File: config.mk
export PLATFORM = asap7
export DESIGN_NAME = diff_24bit_rr_sched
export DESIGN_NICKNAME = d
export VERILOG_FILES = /design/src/rtl/diff_24bit_rr_sched.sv
export SDC_FILE = /design/constraint.sdc
export NUM_CORES = 1
export LEC_CHECK = 0
export ABC_CLOCK_PERIOD_IN_PS = 530
export BUFFER_PORTS_ARGS = -buffer_cell BUFx2_ASAP7_75t_R
export CORE_MARGIN = 1
export CORE_UTILIZATION = 35
export CORNER = BC
export DETAILED_ROUTE_END_ITERATION = 6
export GPL_TIMING_DRIVEN = 0
export PLACE_DENSITY_LB_ADDON = 0.2
export SLEW_MARGIN = 20
export SYNTH_ARGS = -nofsm -noshare
export SYNTH_HDL_FRONTEND = slang
export SYNTH_HIERARCHICAL = 1
export SYNTH_MINIMUM_KEEP_SIZE = 0
export SYNTH_SLANG_ARGS = --single-unit
File: constraint.sdc
# times in ps, capacitances in fF
create_clock -name clk -period 530 [get_ports clk]
set_clock_uncertainty 5 [all_clocks]
set_input_delay 53 -clock clk [delete_from_list [all_inputs] [get_ports clk]]
set_output_delay 53 -clock clk [all_outputs]
set_load 3 [all_outputs]
File: src/rtl/diff_24bit_rr_sched.sv
// -----------------------------------------------------------------------------
// diff_24bit_rr_sched
//   Round-robin scheduler that shares a single 24-bit subtractor (diff_24bit)
//   among NUM_REQ requesters. Each cycle at most one requester is granted. Its
//   (a, b) pair is subtracted and stored in a one-entry result register. The
//   register holds the requester index and a borrow flag, and it drains
//   through a valid/ready port.
//
// Ports (diff_24bit_rr_sched)
//   clk         in   1            clock, all state on rising edge
//   rst         in   1            synchronous active-high reset
//   req_valid   in   NUM_REQ      requester i has an operand pair pending
//   req_ready   out  NUM_REQ      one-hot grant (combinational)
//   req_a       in   24*NUM_REQ   minuend of requester i at [24*i +: 24]
//   req_b       in   24*NUM_REQ   subtrahend of requester i at [24*i +: 24]
//   res_valid   out  1            result register is occupied
//   res_ready   in   1            consumer takes the result this cycle
//   res_diff    out  24           (a - b) mod 2^24
//   res_id      out  IDW          index of the requester that produced res_diff
//   res_borrow  out  1            1 iff a < b (unsigned)
//
// Ports (diff_24bit)
//   a_i, b_i    in   24           operands
//   diff_o      out  24           a_i - b_i, wrapping modulo 2^24
// -----------------------------------------------------------------------------

module diff_24bit (
  input  logic [23:0] a_i,
  input  logic [23:0] b_i,
  output logic [23:0] diff_o
);

  // Plain modular subtraction. The result wraps and never saturates.
  assign diff_o = a_i - b_i;

endmodule

module diff_24bit_rr_sched #(
  parameter int NUM_REQ = 4
) (
  input  logic                    clk,
  input  logic                    rst,
  input  logic [NUM_REQ-1:0]      req_valid,
  output logic [NUM_REQ-1:0]      req_ready,
  input  logic [24*NUM_REQ-1:0]   req_a,
  input  logic [24*NUM_REQ-1:0]   req_b,
  output logic                    res_valid,
  input  logic                    res_ready,
  output logic [23:0]             res_diff,
  output logic [$clog2(NUM_REQ)-1:0] res_id,
  output logic                    res_borrow
);

  localparam int IDW = $clog2(NUM_REQ);

  logic [IDW-1:0] last_grant_q, last_grant_d;
  logic           res_valid_q, res_valid_d;
  logic [23:0]    res_diff_q, res_diff_d;
  logic [IDW-1:0] res_id_q, res_id_d;
  logic           res_borrow_q, res_borrow_d;

  logic [IDW-1:0] winner;
  logic           any_valid;
  logic           accept_en;
  logic           grant;
  logic [23:0]    a_arr [NUM_REQ];
  logic [23:0]    b_arr [NUM_REQ];
  logic [23:0]    mux_a, mux_b, sub_diff;
  logic           mux_borrow;
  int             idx;

  // Split the flat operand buses into per-requester words so the winner can
  // select its pair with a simple array index.
  always_comb begin
    for (int i = 0; i < NUM_REQ; i++) begin
      a_arr[i] = req_a[24*i +: 24];
      b_arr[i] = req_b[24*i +: 24];
    end
  end

  // Round-robin search. It starts one slot past the last grant and wraps
  // around. The first valid slot found wins. Dropped requests are skipped.
  always_comb begin
    winner    = '0;
    any_valid = 1'b0;
    idx       = 0;
    for (int k = 1; k <= NUM_REQ; k++) begin
      idx = (int'(last_grant_q) + k) % NUM_REQ;
      if (!any_valid && req_valid[IDW'(idx)]) begin
        winner    = IDW'(idx);
        any_valid = 1'b1;
      end
    end
  end

  // A grant is possible only when the result register is empty or drains this
  // cycle. This is what holds every req_ready low during a stall.
  assign accept_en = !res_valid_q || res_ready;
  assign grant     = accept_en && any_valid;
  assign req_ready = grant ? (NUM_REQ'(1) << winner) : '0;

  // The winner's operands feed the one shared subtractor. The borrow comes
  // from an unsigned compare of the same muxed pair.
  assign mux_a      = a_arr[winner];
  assign mux_b      = b_arr[winner];
  assign mux_borrow = mux_a < mux_b;

  diff_24bit u_diff (
    .a_i    (mux_a),
    .b_i    (mux_b),
    .diff_o (sub_diff)
  );

  // Next-state for the result register and the priority pointer. A transfer
  // loads a new result and moves the pointer. A drain with no transfer only
  // clears valid, so the data keeps its last value. Idle cycles and stalls
  // leave the pointer alone.
  always_comb begin
    last_grant_d = last_grant_q;
    res_valid_d  = res_valid_q;
    res_diff_d   = res_diff_q;
    res_id_d     = res_id_q;
    res_borrow_d = res_borrow_q;
    if (grant) begin
      res_valid_d  = 1'b1;
      res_diff_d   = sub_diff;
      res_id_d     = winner;
      res_borrow_d = mux_borrow;
      last_grant_d = winner;
    end else if (res_ready) begin
      res_valid_d  = 1'b0;
    end
  end

  // State registers. On reset the pointer goes to the last slot, which gives
  // requester 0 top priority. Any held result is discarded.
  always_ff @(posedge clk) begin
    if (rst) begin
      last_grant_q <= IDW'(NUM_REQ - 1);
      res_valid_q  <= 1'b0;
      res_diff_q   <= '0;
      res_id_q     <= '0;
      res_borrow_q <= 1'b0;
    end else begin
      last_grant_q <= last_grant_d;
      res_valid_q  <= res_valid_d;
      res_diff_q   <= res_diff_d;
      res_id_q     <= res_id_d;
      res_borrow_q <= res_borrow_d;
    end
  end

  assign res_valid  = res_valid_q;
  assign res_diff   = res_diff_q;
  assign res_id     = res_id_q;
  assign res_borrow = res_borrow_q;

endmodule
==> results, run 1 <==
- The overall die area is 297 sq um.
- The proportion of total power due to net switching is 39.4%.
- The worst relative slew slack is 80.4%.
- In the finished design, the share of the clock period the worst path needs comes to 91.1%.
- The sequential share of the synthesized area is 10.8%.
- The worst hold path belongs to the class primary input to flip-flop.
- The share of total power dissipated in sequential elements is 13.1%.
- The final worst setup slack is 47.4 ps.
- The class of the most critical setup path is flip-flop to flip-flop.
- The latest clock arrival within the worst-skew pair is 42 ps.
- The number of global-route vias before repair was 7,275.
- The total half-perimeter wirelength after legalization and detailed placement is 2.26 mm.
- Power comes to 1.07 mW.
- The worst path required time is 564 ps.
- TritonCTS created 5 clock buffers.
- The xor-xnor portion of the synthesized cell area is 11.2%.
- Synthesis handed over a netlist of 755 instances.
- Internal power comes to 0.646 mW.
- The cell area that synthesis handed to floorplanning was 81.1 sq um.
- The DRC marker count from the first detailed-route iteration is 190.
- Dividing total power by cell area gives a power density of 10,400 nW/um^2.
- The CTS root buffer is BUFx4_ASAP7_75t_R.
- The post-layout instance count excluding filler cells is 1,105.
- Once the floorplan was initialized, standard cells occupied 35.3% of the core.
- A synthesized cell averages 0.107 sq um.
- The count of buffers inserted at the top-level ports is 230.
- Among cell families on the critical path, the largest total delay comes from compound AO/OA/AOI/OAI gates.
- The maximum number of pins on one net before global-route repair is 11.
- The post-synthesis net count is 955.
- The M3 demand-to-capacity share in global routing is 19.9%.
- The clock period minus final worst setup slack is 483 ps.
- Counting flops with an async set or reset pin after synthesis yields a share of 0%.
- The number of warnings printed during yosys synthesis is 33.
- The final layout contains 1,192 nets.
- The number of sinks driven by the clock tree is 30.
- The upper clock frequency limit is 2070 MHz.
- After clock tree synthesis, the clock-pin slew on the worst setup and hold paths is 17 ps.
- The largest family of logic cells by synthesized area is compound AO/OA/AOI/OAI gates.
- TritonCTS built the clock tree.
- The global routing M4 resource utilization is 6.09%.
- Along the worst path, the maximum fanout reaches 10.
- The flip-flop cell with the highest count after synthesis is DFFHQNx1_ASAP7_75t_R.
- For this run, the slowest stage of the critical path takes 50 ps.
- Setup repair after global routing left no endpoint under its margin.
- Counting flops and latches in the post-synthesis netlist gives 30.
- The area growth from synthesis to layout is 25.9%.
- The count of instances resized after the clock tree is built is 0.
- In this run the static leakage power is 67.3 nW.
- The final route contains 7,572 vias.
- The synthesized netlist devotes 22.3% of its cell area to simple gates.
- M2 is the most crowded layer.
- The number of post-CTS setup repair buffers is 0.
- The transition time at the pin with the least slew margin is 62.8 ps.
- The area of the placeable core is 229 sq um.
- Traced cell by cell, the critical path runs through INVx2 > AND3x1 > AOI21x1 > NAND2x1 > BUFx2 > BUFx2 > OAI21x1 > INVx1 > INVx1 > AND2x2 > FAx1 > INVx1 > MAJx2 > AO211x2 > OA211x2 > OA211x2 > OR3x1 > AND2x2 > XNOR2x1 > OR2x2 > OA211x2.
- CTS built an H-tree with a depth of 2.
- OpenSTA, run right after detailed placement, puts the worst setup slack at 28.7 ps.
- Once layout is complete, the utilization of the core stands at 44.5%.
- The count of inserted antenna diode cells is 0.
- The overall fraction of global-route tracks in use is 10.2%.
- The M2 layer usage reported by global route is 20.4%.
- After synthesis, the netlist uses 35 different library cells.
- The number of buffers on the longest clock path is 2.
- The share of layout cells above drive strength 1 is 64.7%.
- The final-layout fill cell count is 1,359.
- The count of final hold-check violations came to 0.
- The number of buffers inserted for hold repair after clock tree synthesis is 0.
- The aggregate global routing overflow is 0.
- After Yosys synthesis, full adders, half adders and majority gates account for 5.11% of the synthesized area.
- Dividing the detail-routed via count by the number of cells gives 6.85.
- The switching power is 0.419 mW.
- Across the run, the number of max-cap violations was 0.
- Summing the areas of all compound-gate instances in the mapped netlist gives 39.8% of the synthesized area.
- The weighted congestion at the end of routability-driven global placement is 0.598.
- For this design the top-level I/O count stands at 231.
- The final routed DRC violation total is 0.
- The setup violation total in the final timing report is 0.
- The worst setup path is captured at a flip-flop.
- The setup TNS is 0 ps.
- The first detailed-routing pass took 4 iterations.
- The slowest cell on the critical path is DFFHQNx1_ASAP7_75t_R.
- The floorplan step set the die width to 17.2 um.
- The category of the worst setup path launch point is a flip-flop.
- Across the VDD grid, the largest voltage drop is 2.31 mV.
- The combinational cell fraction of total power is 80.1%.
- The cell count after placement is 1,097.
- The clock network fraction of design power is 6.8%.
- The run finished with clean final reports.
- The critical path data arrival time is 517 ps.
- The number of pins exceeding their max-slew limit in the final report is 0.
- Dividing the detail-routed wire length by the instance count gives 2.32 um.
- The sum of buffers and inverters on the critical path is 6.
- The floorplan die height is 17.2 um.
- The aggregate routed wire length is 2.56 mm.
- The post-detailed-route count of antenna-violating nets is 0.
- The number of placement rows is 56.
- The first global-routing pass estimated 3.83 mm of wire.
-- through the flow --
stage	hold slack (ps)	instance area, sq um
3_5_place_dp	44.7	101
6_report	16.0	102
4_1_cts	15.1	102
2_1_floorplan	42.2	81.1
3_3_place_gp	44.3	101
5_1_grt	15.1	102
-- layout make-up --
class	instances	area, sq um	area share [%]
Tap cell	112	3.27	3.20
Sequential cell	30	8.75	8.57
Inverter	99	4.37	4.29
Timing Repair Buffer	230	16.8	16.4
Clock buffer	8	0.933	0.914
Buffer	56	4.37	4.29
Multi-Input combinational cell	570	63.6	62.3
-- final timing paths --
check / from / depth (start not counted) / slack (ps) / endpoint
hold reg to reg: res_id[1] / 2 / 45 / res_id[1]
hold / removal: rst / 2 / 16 / res_id[1]
setup reg to reg: last_grant_q[1] / 21 / 47 / res_diff[16]
setup / recovery: last_grant_q[1] / 21 / 47 / res_diff[16]
-- power groups by stage --
| stage | logic, mW | clock network, mW | registers, mW |
|---|---|---|---|
| CTS | 0.856 | 0.0739 | 0.139 |
| floorplan | 0.729 | 0 | 0.142 |
| finish | 0.853 | 0.0728 | 0.139 |
| detailed placement | 0.856 | 0 | 0.143 |
| global placement | 0.853 | 0 | 0.142 |
| global route | 0.890 | 0.0769 | 0.140 |
-- synthesized netlist by cell type, drive strengths merged, types with 30 or more instances --
| library cell | number | area share, % |
|---|---|---|
| OR2 | 42 | 4.6 |
| INV | 99 | 5.4 |
| OA211 | 82 | 12 |
| AO21 | 58 | 6.3 |
| BUF | 56 | 5.4 |
| MAJ | 30 | 4.9 |
| XNOR2 | 47 | 9.4 |
| DFFHQN | 30 | 11 |
| AND2 | 89 | 9.6 |
| AO221 | 38 | 6.8 |
| OA21 | 43 | 5.4 |
| NAND2 | 32 | 3.5 |
-- state kept, by name, summed over array words and instances (netlist names) --
register,flops
last_grant_q,2
res_borrow,1
res_id,2
res_valid,1
res_diff,24
-- cell usage in the layout (no fill, tap or decap), types with 3 or more instances in the layout --
cell and instances:
BUFx2_ASAP7_75t_R 277, INVx1_ASAP7_75t_R 96, AND2x2_ASAP7_75t_R 89, OA211x2_ASAP7_75t_R 82, AO21x1_ASAP7_75t_R 58, OA21x2_ASAP7_75t_R 43
OR2x2_ASAP7_75t_R 41, XNOR2x2_ASAP7_75t_R 40, AO221x1_ASAP7_75t_R 38, NAND2x1_ASAP7_75t_R 32, MAJx2_ASAP7_75t_R 30, DFFHQNx1_ASAP7_75t_R 30
OAI21x1_ASAP7_75t_R 27, OR3x1_ASAP7_75t_R 17, AND3x1_ASAP7_75t_R 11, AOI21x1_ASAP7_75t_R 11, NOR2x1_ASAP7_75t_R 10, XOR2x2_ASAP7_75t_R 9
BUFx3_ASAP7_75t_R 7, XNOR2x1_ASAP7_75t_R 7, OA22x2_ASAP7_75t_R 5, BUFx4_ASAP7_75t_R 5, INVx2_ASAP7_75t_R 3, OA31x2_ASAP7_75t_R 3
AO22x1_ASAP7_75t_R 3, AOI211x1_ASAP7_75t_R 3
-- layer usage --
metal	part of all wire, %	wire, um	up-vias
M1	-	-	3096
M2	36	915	3885
M3	45	1160	448
M4	13	338	143
M5	5.6	144	0
M6	0	0	0
M7	0	0	-
-- cell families after synthesis --
kind of cell             after synthesis
adder cells (fa/ha/maj)               31
AND/OR/NAND/NOR                      205
flip-flops                            30
buffers and inverters                155
AO/OA/AOI/OAI                        278
XOR/XNOR                              56
Note: power is estimated with default switching activity, not from simulation.
==> run 2, diff against run 1 <==
Settings changed: CORE_UTILIZATION 35 to 32, SYNTH_HIERARCHICAL 1 to not set, SYNTH_MINIMUM_KEEP_SIZE 0 to not set.
==> run 2 against run 1 <==
- sequential power grew 8%
- hold slack better by 8.3 ps
- critical path depth fell by 4
- largest cell class unchanged
==> results, run 2 <==
- The slowest cell on the critical path is DFFHQNx1_ASAP7_75t_R (unchanged).
- The number of warnings printed during yosys synthesis is 1 (was 33).
- The total number of H-tree levels came to 2 (unchanged).
- The weighted congestion at the end of routability-driven global placement is 0.589 (was 0.598).
- The class of the most critical setup path is flip-flop to flip-flop (unchanged).
- The latest clock arrival within the worst-skew pair is 41 ps (was 42 ps).
- The CTS root buffer is BUFx4_ASAP7_75t_R (unchanged).
- The critical path data arrival time is 474 ps (was 517 ps).
- The sequential power share is 15.9% (was 13.1%).
- The number of buffers inserted for hold repair after clock tree synthesis came to 0 (unchanged).
- The maximum number of pins on one net before global-route repair is 11 (unchanged).
- The M3 demand-to-capacity share in global routing came to 18.6% (was 19.9%).
- The setup TNS is 0 ps (unchanged).
- The combinational cell fraction of total power is 76.4% (was 80.1%).
- The clock network fraction of design power was 7.7% (was 6.8%).
- The aggregate routed wire length was 2.59 mm (was 2.56 mm).
- The share of layout cells above drive strength 1 is 60.9% (was 64.7%).
- The worst path required time was 553 ps (was 564 ps).
- The count of buffers inserted at the top-level ports is 229 (was 230).
- Unrepaired setup endpoints after global routing: false (unchanged).
- The cell-internal power is 0.543 mW (was 0.646 mW).
- The floorplan die height was 17.4 um (was 17.2 um).
- The flip-flop cell with the highest count after synthesis is DFFHQNx1_ASAP7_75t_R (unchanged).
- The most common cell in the netlist is OA211x2_ASAP7_75t_R (was INVx1_ASAP7_75t_R).
- The clock-pin slew of the registers on the worst-case setup and hold paths is 15 ps (was 17 ps).
- The global routing M4 resource utilization came to 5.20% (was 6.09%).
- The worst relative slew slack is 77.7% (was 80.4%).
- The total half-perimeter wirelength after legalization and detailed placement is 2.22 mm (was 2.26 mm).
- The most common library cell in the layout ignoring fill and taps was BUFx2_ASAP7_75t_R (unchanged).
- Highest-count cells in the layout ignoring fill and taps: BUFx2_ASAP7_75t_R (290), OA211x2_ASAP7_75t_R (110), AO21x1_ASAP7_75t_R (78) (was BUFx2_ASAP7_75t_R (277), INVx1_ASAP7_75t_R (96), AND2x2_ASAP7_75t_R (89)).
- The count of inserted antenna diode cells came to 0 (unchanged).
- The DRC marker count from the first detailed-route iteration is 202 (was 190).
- The top-level I/O count is 231 (unchanged).
- Status: completed (unchanged).
- The routed wire length per instance is 2.53 um (was 2.32 um).
- The post-route total power is 0.943 mW (was 1.07 mW).
- The portion of the clock cycle consumed by the worst path in the final layout is 85.1% (was 91.1%).
- The number of buffers added by the clock tree synthesis step was 5 (unchanged).
- The biggest cell delay along the critical path is 50 ps (about the same).
- The area of the placeable core is 233 sq um (was 229 sq um).
- The most used routing layer in global routing is M2 (unchanged).
- The post-detailed-route count of antenna-violating nets is 0 (unchanged).
- The setup violation total in the final timing report is 0 (unchanged).
- The sequential share of the synthesized area came to 11.5% (was 10.8%).
- The TritonCTS clock tree is built (unchanged).
- The number of post-CTS setup repair buffers is 0 (unchanged).
- The routed via count divided by cell count came to 7.52 (was 6.85).
- The number of optimization iterations in the first detailed-route pass is 4 (unchanged).
- The biggest area consumer among synthesized cells is OA211x2_ASAP7_75t_R (unchanged).
- The critical path endpoint category is a flip-flop (unchanged).
- The number of global-route vias before repair is 7,168 (was 7,275).
- The global-route wire length before repair is 3.80 mm (was 3.83 mm).
- The final-layout fill cell count is 1,332 (was 1,359).
- The overall fraction of global-route tracks in use is 9.89% (was 10.2%).
- The growth of design area from synthesis to finish is 27.4% (was 25.9%).
- The M2 layer usage reported by global route was 21.8% (was 20.4%).
- The cell count after synthesis came to 675 (was 755).
- The flip-flop and latch count after synthesis was 30 (unchanged).
- The max-cap violation count is 0 (unchanged).
- The category of the worst setup path launch point is a flip-flop (unchanged).
- The transition time at the pin with the least slew margin is 71.5 ps (was 62.8 ps).
- The count of unique library cells instantiated by Yosys is 38 (was 35).
- The final routed DRC violation total is 0 (unchanged).
- The number of placement rows is 56 (unchanged).
- The number of nets in the final layout is 1,111 (was 1,192).
- The async set-reset flop share out of synthesis is 0% (unchanged).
- The upper clock frequency limit came to 2220 MHz (was 2070 MHz).
- The overall die area is 304 sq um (was 297 sq um).
- The total power density per cell area was 9690 nW/um^2 (was 10,400 nW/um^2).
- Commonest cells in the synthesized netlist: OA211x2_ASAP7_75t_R (110), AO21x1_ASAP7_75t_R (78), BUFx2_ASAP7_75t_R (60) (was INVx1_ASAP7_75t_R (96), AND2x2_ASAP7_75t_R (89), OA211x2_ASAP7_75t_R (82)).
- Ranking of synthesized cells by area: OA211x2_ASAP7_75t_R (17%), DFFHQNx1_ASAP7_75t_R (11%), AO221x1_ASAP7_75t_R (9.7%) (was OA211x2_ASAP7_75t_R (12%), DFFHQNx1_ASAP7_75t_R (11%), AND2x2_ASAP7_75t_R (9.6%)).
- The count of instances resized after the clock tree is built is 0 (unchanged).
- The number of pins exceeding their max-slew limit in the final report was 0 (unchanged).
- The maximum fanout encountered on the critical timing path is 10 (unchanged).
- The combined area of all synthesized cells was 76.4 sq um (was 81.1 sq um).
- The share of the synthesized area in the top cell type was 16.8% (was 11.8%).
- The cell that appears most often on the critical path is BUFx2_ASAP7_75t_R.
- The aggregate global routing overflow was 0 (unchanged).
- The number of buffers on the longest clock path is 2 (unchanged).
- The leakage power is 60.0 nW (was 67.3 nW).
- The clock period minus final worst setup slack is 451 ps (was 483 ps).
- The proportion of total power due to net switching is 42.4% (was 39.4%).
- The total non-filler cell area in the finished layout is 97.3 sq um (was 102 sq um).
- The chip width is 17.4 um (was 17.2 um).
- The path type of the worst min-delay path is primary input to flip-flop (unchanged).
- The number of sinks driven by the clock tree is 30 (unchanged).
- The maximum ir drop on the vdd rail was 3.73 mV (was 2.31 mV).
- The switching power is 0.399 mW (was 0.419 mW).
- The post-synthesis net count is 875 (was 955).
- The flip-flop count of the largest register, all copies and words added was 24 (unchanged).
- The cell area after placement came to 96.3 sq um (was 101 sq um).
- The total via count after detailed routing was 7,697 (was 7,572).
- Cell chain of the critical path: INVx2 > OAI21x1 > BUFx2 > BUFx2 > BUFx2 > OA21x2 > AND2x2 > AOI21x1 > AO21x1 > FAx1 > OA221x2 > OR5x1 > AO21x2 > OAI21x1 > AO21x2 > XNOR2x2 > OAI22x1 (was INVx2 > AND3x1 > AOI21x1 > NAND2x1 > BUFx2 > BUFx2 > OAI21x1 > INVx1 > INVx1 > AND2x2 > FAx1 > INVx1 > MAJx2 > AO211x2 > OA211x2 > OA211x2 > OR3x1 > AND2x2 > XNOR2x1 > OR2x2 > OA211x2).
- The count of final hold-check violations is 0 (unchanged).
- The initial cell density of the core came to 32.8% (was 35.3%).
- The average instance area after synthesis was 0.113 sq um (was 0.107 sq um).
==> run 2: worst max-delay path, delay by kind of cell, from the launching register on <==
family | cells | cell delay [ps]
flip-flops | 1 | 50
adder cells (fa/ha/maj) | 1 | 20
AO/OA/AOI/OAI | 9 | 174
buffers and inverters | 4 | 100
XOR/XNOR | 1 | 27
AND/OR/NAND/NOR | 2 | 56
==> run 2: worst paths after layout <==
path / start / endpoint / slack (ps) / cells after the start
worst max register to register: last_grant_q[1] / res_diff[14] / 79 / 17
worst max-delay path: last_grant_q[1] / res_diff[14] / 79 / 17
worst min-delay path: rst / res_borrow / 24 / 2
worst min register to register: res_diff[23] / res_diff[23] / 31 / 1
==> run 2: stage by stage <==
step | cells | setup slack [ps] | hold WS (ps) | util (%)
floorplan | 675 | 117 | 29.3 | -
global placement | 1016 | 66.1 | 30.6 | 41.4
detailed placement | 1016 | 67.0 | 30.9 | 41.4
CTS | 1024 | 78.3 | 23.0 | 41.8
global route | 1024 | 62.0 | 23.7 | 41.8
finish | 1024 | 78.8 | 24.3 | 41.8
==> run 2: layout make-up <==
| class | count | area (sq um) | share of cell area, % |
|---|---|---|---|
| buffer | 64 | 4.84 | 4.98 |
| clock buffer | 8 | 0.933 | 0.959 |
| inverter | 38 | 1.68 | 1.72 |
| multi-input combinational | 543 | 61.1 | 62.8 |
| sequential | 30 | 8.75 | 8.99 |
| tap | 112 | 3.27 | 3.36 |
| timing repair buffer | 229 | 16.7 | 17.2 |
==> run 2: cells by family (layout without fill, tap and decap cells) <==
| kind of cell | Yosys count | after routing | synth area share (%) |
|---|---|---|---|
| AOI/OAI and AO/OA | 340 | 340 | 51.3 |
| xor gates and xnor gates | 38 | 38 | 7.98 |
| adders and majority gates | 12 | 12 | 2.16 |
| buffers and inverters | 102 | 339 | 8.53 |
| DFF | 30 | 30 | 11.5 |
| and+or+nand+nor | 153 | 153 | 18.5 |
==> run 2: metal layers <==
metal / part of all wire, % / wire, um
M2: 38 / 977
M3: 44 / 1130
M4: 13 / 341
M5: 5.4 / 140
M6: 0 / 0
M7: 0 / 0
==> run 2: power by group through the flow <==
stage / clock, mW / sequential (mW) / combinational, mW
floorplan: 0 / 0.150 / 0.598
global placement: 0 / 0.153 / 0.719
detailed placement: 0 / 0.153 / 0.721
CTS: 0.0736 / 0.150 / 0.722
global route: 0.0761 / 0.151 / 0.751
finish: 0.0730 / 0.150 / 0.720
==> run 3, diff against run 2 <==
Settings changed: SYNTH_HIERARCHICAL set to 1, SYNTH_MINIMUM_KEEP_SIZE set to 0.
==> run 3 against run 2 <==
- flip-flop and latch count unchanged
- sequential power down 7%
- largest cell class unchanged
- core utilization fell by 0.71 points
==> results, run 3 (synthesized netlist as in run 1, its figures left out) <==
- The critical path data arrival time is 517 ps (was 474 ps).
- The number of buffers on the longest clock path was 2 (unchanged).
- The worst path required time is 565 ps (was 553 ps).
- The routed wire length per instance came to 2.38 um (was 2.53 um).
- The flip-flop count of the largest register, all copies and words added is 24 (unchanged).
- The class of the most critical setup path is flip-flop to flip-flop (unchanged).
- The cell count after placement came to 1,101 (was 1,016).
- The total power density per cell area is 10,400 nW/um^2 (was 9690 nW/um^2).
- The clock period minus final worst setup slack was 482 ps (was 451 ps).
- The chip width was 17.9 um (was 17.4 um).
- The family of cells with the greatest summed delay on the critical path is compound AO/OA/AOI/OAI gates (unchanged).
- The number of optimization iterations in the first detailed-route pass is 4 (unchanged).
- The most common library cell in the layout ignoring fill and taps is BUFx2_ASAP7_75t_R (unchanged).
- The total length of routed M4 wires came to 344 um (was 341 um).
- The overall die area came to 321 sq um (was 304 sq um).
- The latest clock arrival within the worst-skew pair was 41 ps (about the same).
- Unrepaired setup endpoints after global routing: false (unchanged).
- The clock-pin slew of the registers on the worst-case setup and hold paths came to 16 ps (was 15 ps).
- The total non-filler cell area in the finished layout is 102 sq um (was 97.3 sq um).
- The aggregate global routing overflow is 0 (unchanged).
- The start point of the worst hold path is rst (unchanged).
- The critical path endpoint category is a flip-flop (unchanged).
- The number of sinks driven by the clock tree is 30 (unchanged).
- The number of global-route vias before repair was 7,150 (was 7,168).
- The overall fraction of global-route tracks in use is 9.64% (was 9.89%).
- The floorplan die height came to 17.9 um (was 17.4 um).
- The maximum fanout encountered on the critical timing path was 10 (unchanged).
- The worst relative slew slack is 81.3% (was 77.7%).
- The setup violation total in the final timing report is 0 (unchanged).
- The maximum number of pins on one net before global-route repair is 11 (unchanged).
- The growth of design area from synthesis to finish is 26.0% (was 27.4%).
- The count of buffers inserted at the top-level ports was 230 (was 229).
- The total via count after detailed routing is 7,600 (was 7,697).
- The slowest cell on the critical path is DFFHQNx1_ASAP7_75t_R (unchanged).
- The area of the placeable core was 249 sq um (was 233 sq um).
- The detailed-routing wirelength on M2 is 974 um (was 977 um).
- Status: completed (unchanged).
- The maximum ir drop on the vdd rail is 2.63 mV (was 3.73 mV).
- The number of buffers inserted for hold repair after clock tree synthesis is 0 (unchanged).
- The top-level I/O count is 231 (unchanged).
- The number of nets in the final layout came to 1,192 (was 1,111).
- The final-layout fill cell count was 1,476 (was 1,332).
- The count of inserted antenna diode cells was 0 (unchanged).
- The final routed DRC violation total is 0 (unchanged).
- The path type of the worst min-delay path is primary input to flip-flop (unchanged).
- The number of placement rows came to 58 (was 56).
- The routed via count divided by cell count is 6.85 (was 7.52).
- The share of layout cells above drive strength 1 is 64.7% (was 60.9%).
- The leakage power came to 67.3 nW (was 60.0 nW).
- The initial cell density of the core is 32.6% (was 32.8%).
- The category of the worst setup path launch point is a flip-flop (unchanged).
- The weighted congestion at the end of routability-driven global placement is 0.593 (was 0.589).
- The aggregate routed wire length is 2.64 mm (was 2.59 mm).
- The DRC marker count from the first detailed-route iteration was 170 (was 202).
- The post-route total power is 1.07 mW (was 0.943 mW).
- Cell chain of the critical path: INVx2 > AND3x1 > AOI21x1 > NAND2x1 > BUFx2 > BUFx2 > OAI21x1 > INVx1 > INVx1 > AND2x2 > FAx1 > INVx1 > MAJx2 > AO211x2 > OA211x2 > OA211x2 > OR3x1 > AND2x2 > XNOR2x1 > OR2x2 > OA211x2 (was INVx2 > OAI21x1 > BUFx2 > BUFx2 > BUFx2 > OA21x2 > AND2x2 > AOI21x1 > AO21x1 > FAx1 > OA221x2 > OR5x1 > AO21x2 > OAI21x1 > AO21x2 > XNOR2x2 > OAI22x1).
- The upper clock frequency limit is 2080 MHz (was 2220 MHz).
- Highest-count cells in the layout ignoring fill and taps: BUFx2_ASAP7_75t_R (277), INVx1_ASAP7_75t_R (96), AND2x2_ASAP7_75t_R (89) (was BUFx2_ASAP7_75t_R (290), OA211x2_ASAP7_75t_R (110), AO21x1_ASAP7_75t_R (78)).
- The transition time at the pin with the least slew margin is 59.8 ps (was 71.5 ps).
- The beginning of the worst register-to-register path was last_grant_q[1] (unchanged).
- The max-cap violation count is 0 (unchanged).
- The worst hold slack came to 16.6 ps (was 24.3 ps).
- The total number of H-tree levels is 2 (unchanged).
- The post-detailed-route count of antenna-violating nets is 0 (unchanged).
- The biggest cell delay along the critical path is 50 ps (about the same).
- The TritonCTS clock tree is built (unchanged).
- The CTS root buffer is BUFx4_ASAP7_75t_R (unchanged).
- The count of instances resized after the clock tree is built is 0 (unchanged).
- The global-route wire length before repair is 3.87 mm (was 3.80 mm).
- The source of the critical timing path is last_grant_q[1] (unchanged).
- The total half-perimeter wirelength after legalization and detailed placement is 2.32 mm (was 2.22 mm).
- The cell area after placement is 101 sq um (was 96.3 sq um).
- The number of pins exceeding their max-slew limit in the final report came to 0 (unchanged).
- The amount of wire on M3 after detailed routing is 1.17 mm (was 1.13 mm).
- The sum of buffers and inverters on the critical path was 6 (was 4).
- The setup TNS was 0 ps (unchanged).
- The post-layout instance count excluding filler cells came to 1,109 (was 1,024).
- The number of post-CTS setup repair buffers is 0 (unchanged).
- The number of buffers added by the clock tree synthesis step came to 5 (unchanged).
- The portion of the clock cycle consumed by the worst path in the final layout is 90.9% (was 85.1%).
- The count of final hold-check violations is 0 (unchanged).
-- run 3: metal layers --
layer | track usage [%] | share of wire [%] | vias up
M1 | - | - | 3095
M2 | 20.0 | 37 | 3883
M3 | 18.4 | 44 | 484
M4 | 5.56 | 13 | 138
M5 | 3.40 | 5.7 | 0
M6 | 0 | 0 | 0
M7 | 0 | 0 | -
-- run 3: area by class of cell --
type	count	area, sq um	area share, %
multi-input cells	570	63.6	62.2
repair buffers	230	16.8	16.4
flip-flops and latches	30	8.75	8.56
plain buffers	56	4.37	4.28
inverters	99	4.37	4.28
well taps	116	3.38	3.31
clock buffers	8	0.933	0.913
-- run 3: per-stage QoR --
stage,worst slack [ps],utilization [%]
final,48.3,41.1
after global routing,30.6,41.1
after global placement,30.7,40.7
after floorplan,79.9,-
after CTS,51.0,41.1
after detailed placement,29.4,40.7
-- run 3: final timing paths --
check / slack [ps] / end / cells after the start
max: 48 / res_diff[16] / 21
min: 17 / res_id[1] / 2
max reg2reg: 48 / res_diff[16] / 21
min reg2reg: 43 / res_id[1] / 2
-- run 3: where the power goes --
group | total [mW] | switching, mW | internal [mW]
clock | 0.0733 | 0.0312 | 0.0421
combinational | 0.854 | 0.381 | 0.473
sequential | 0.139 | 0.00836 | 0.131
total | 1.07 | 0.420 | 0.646
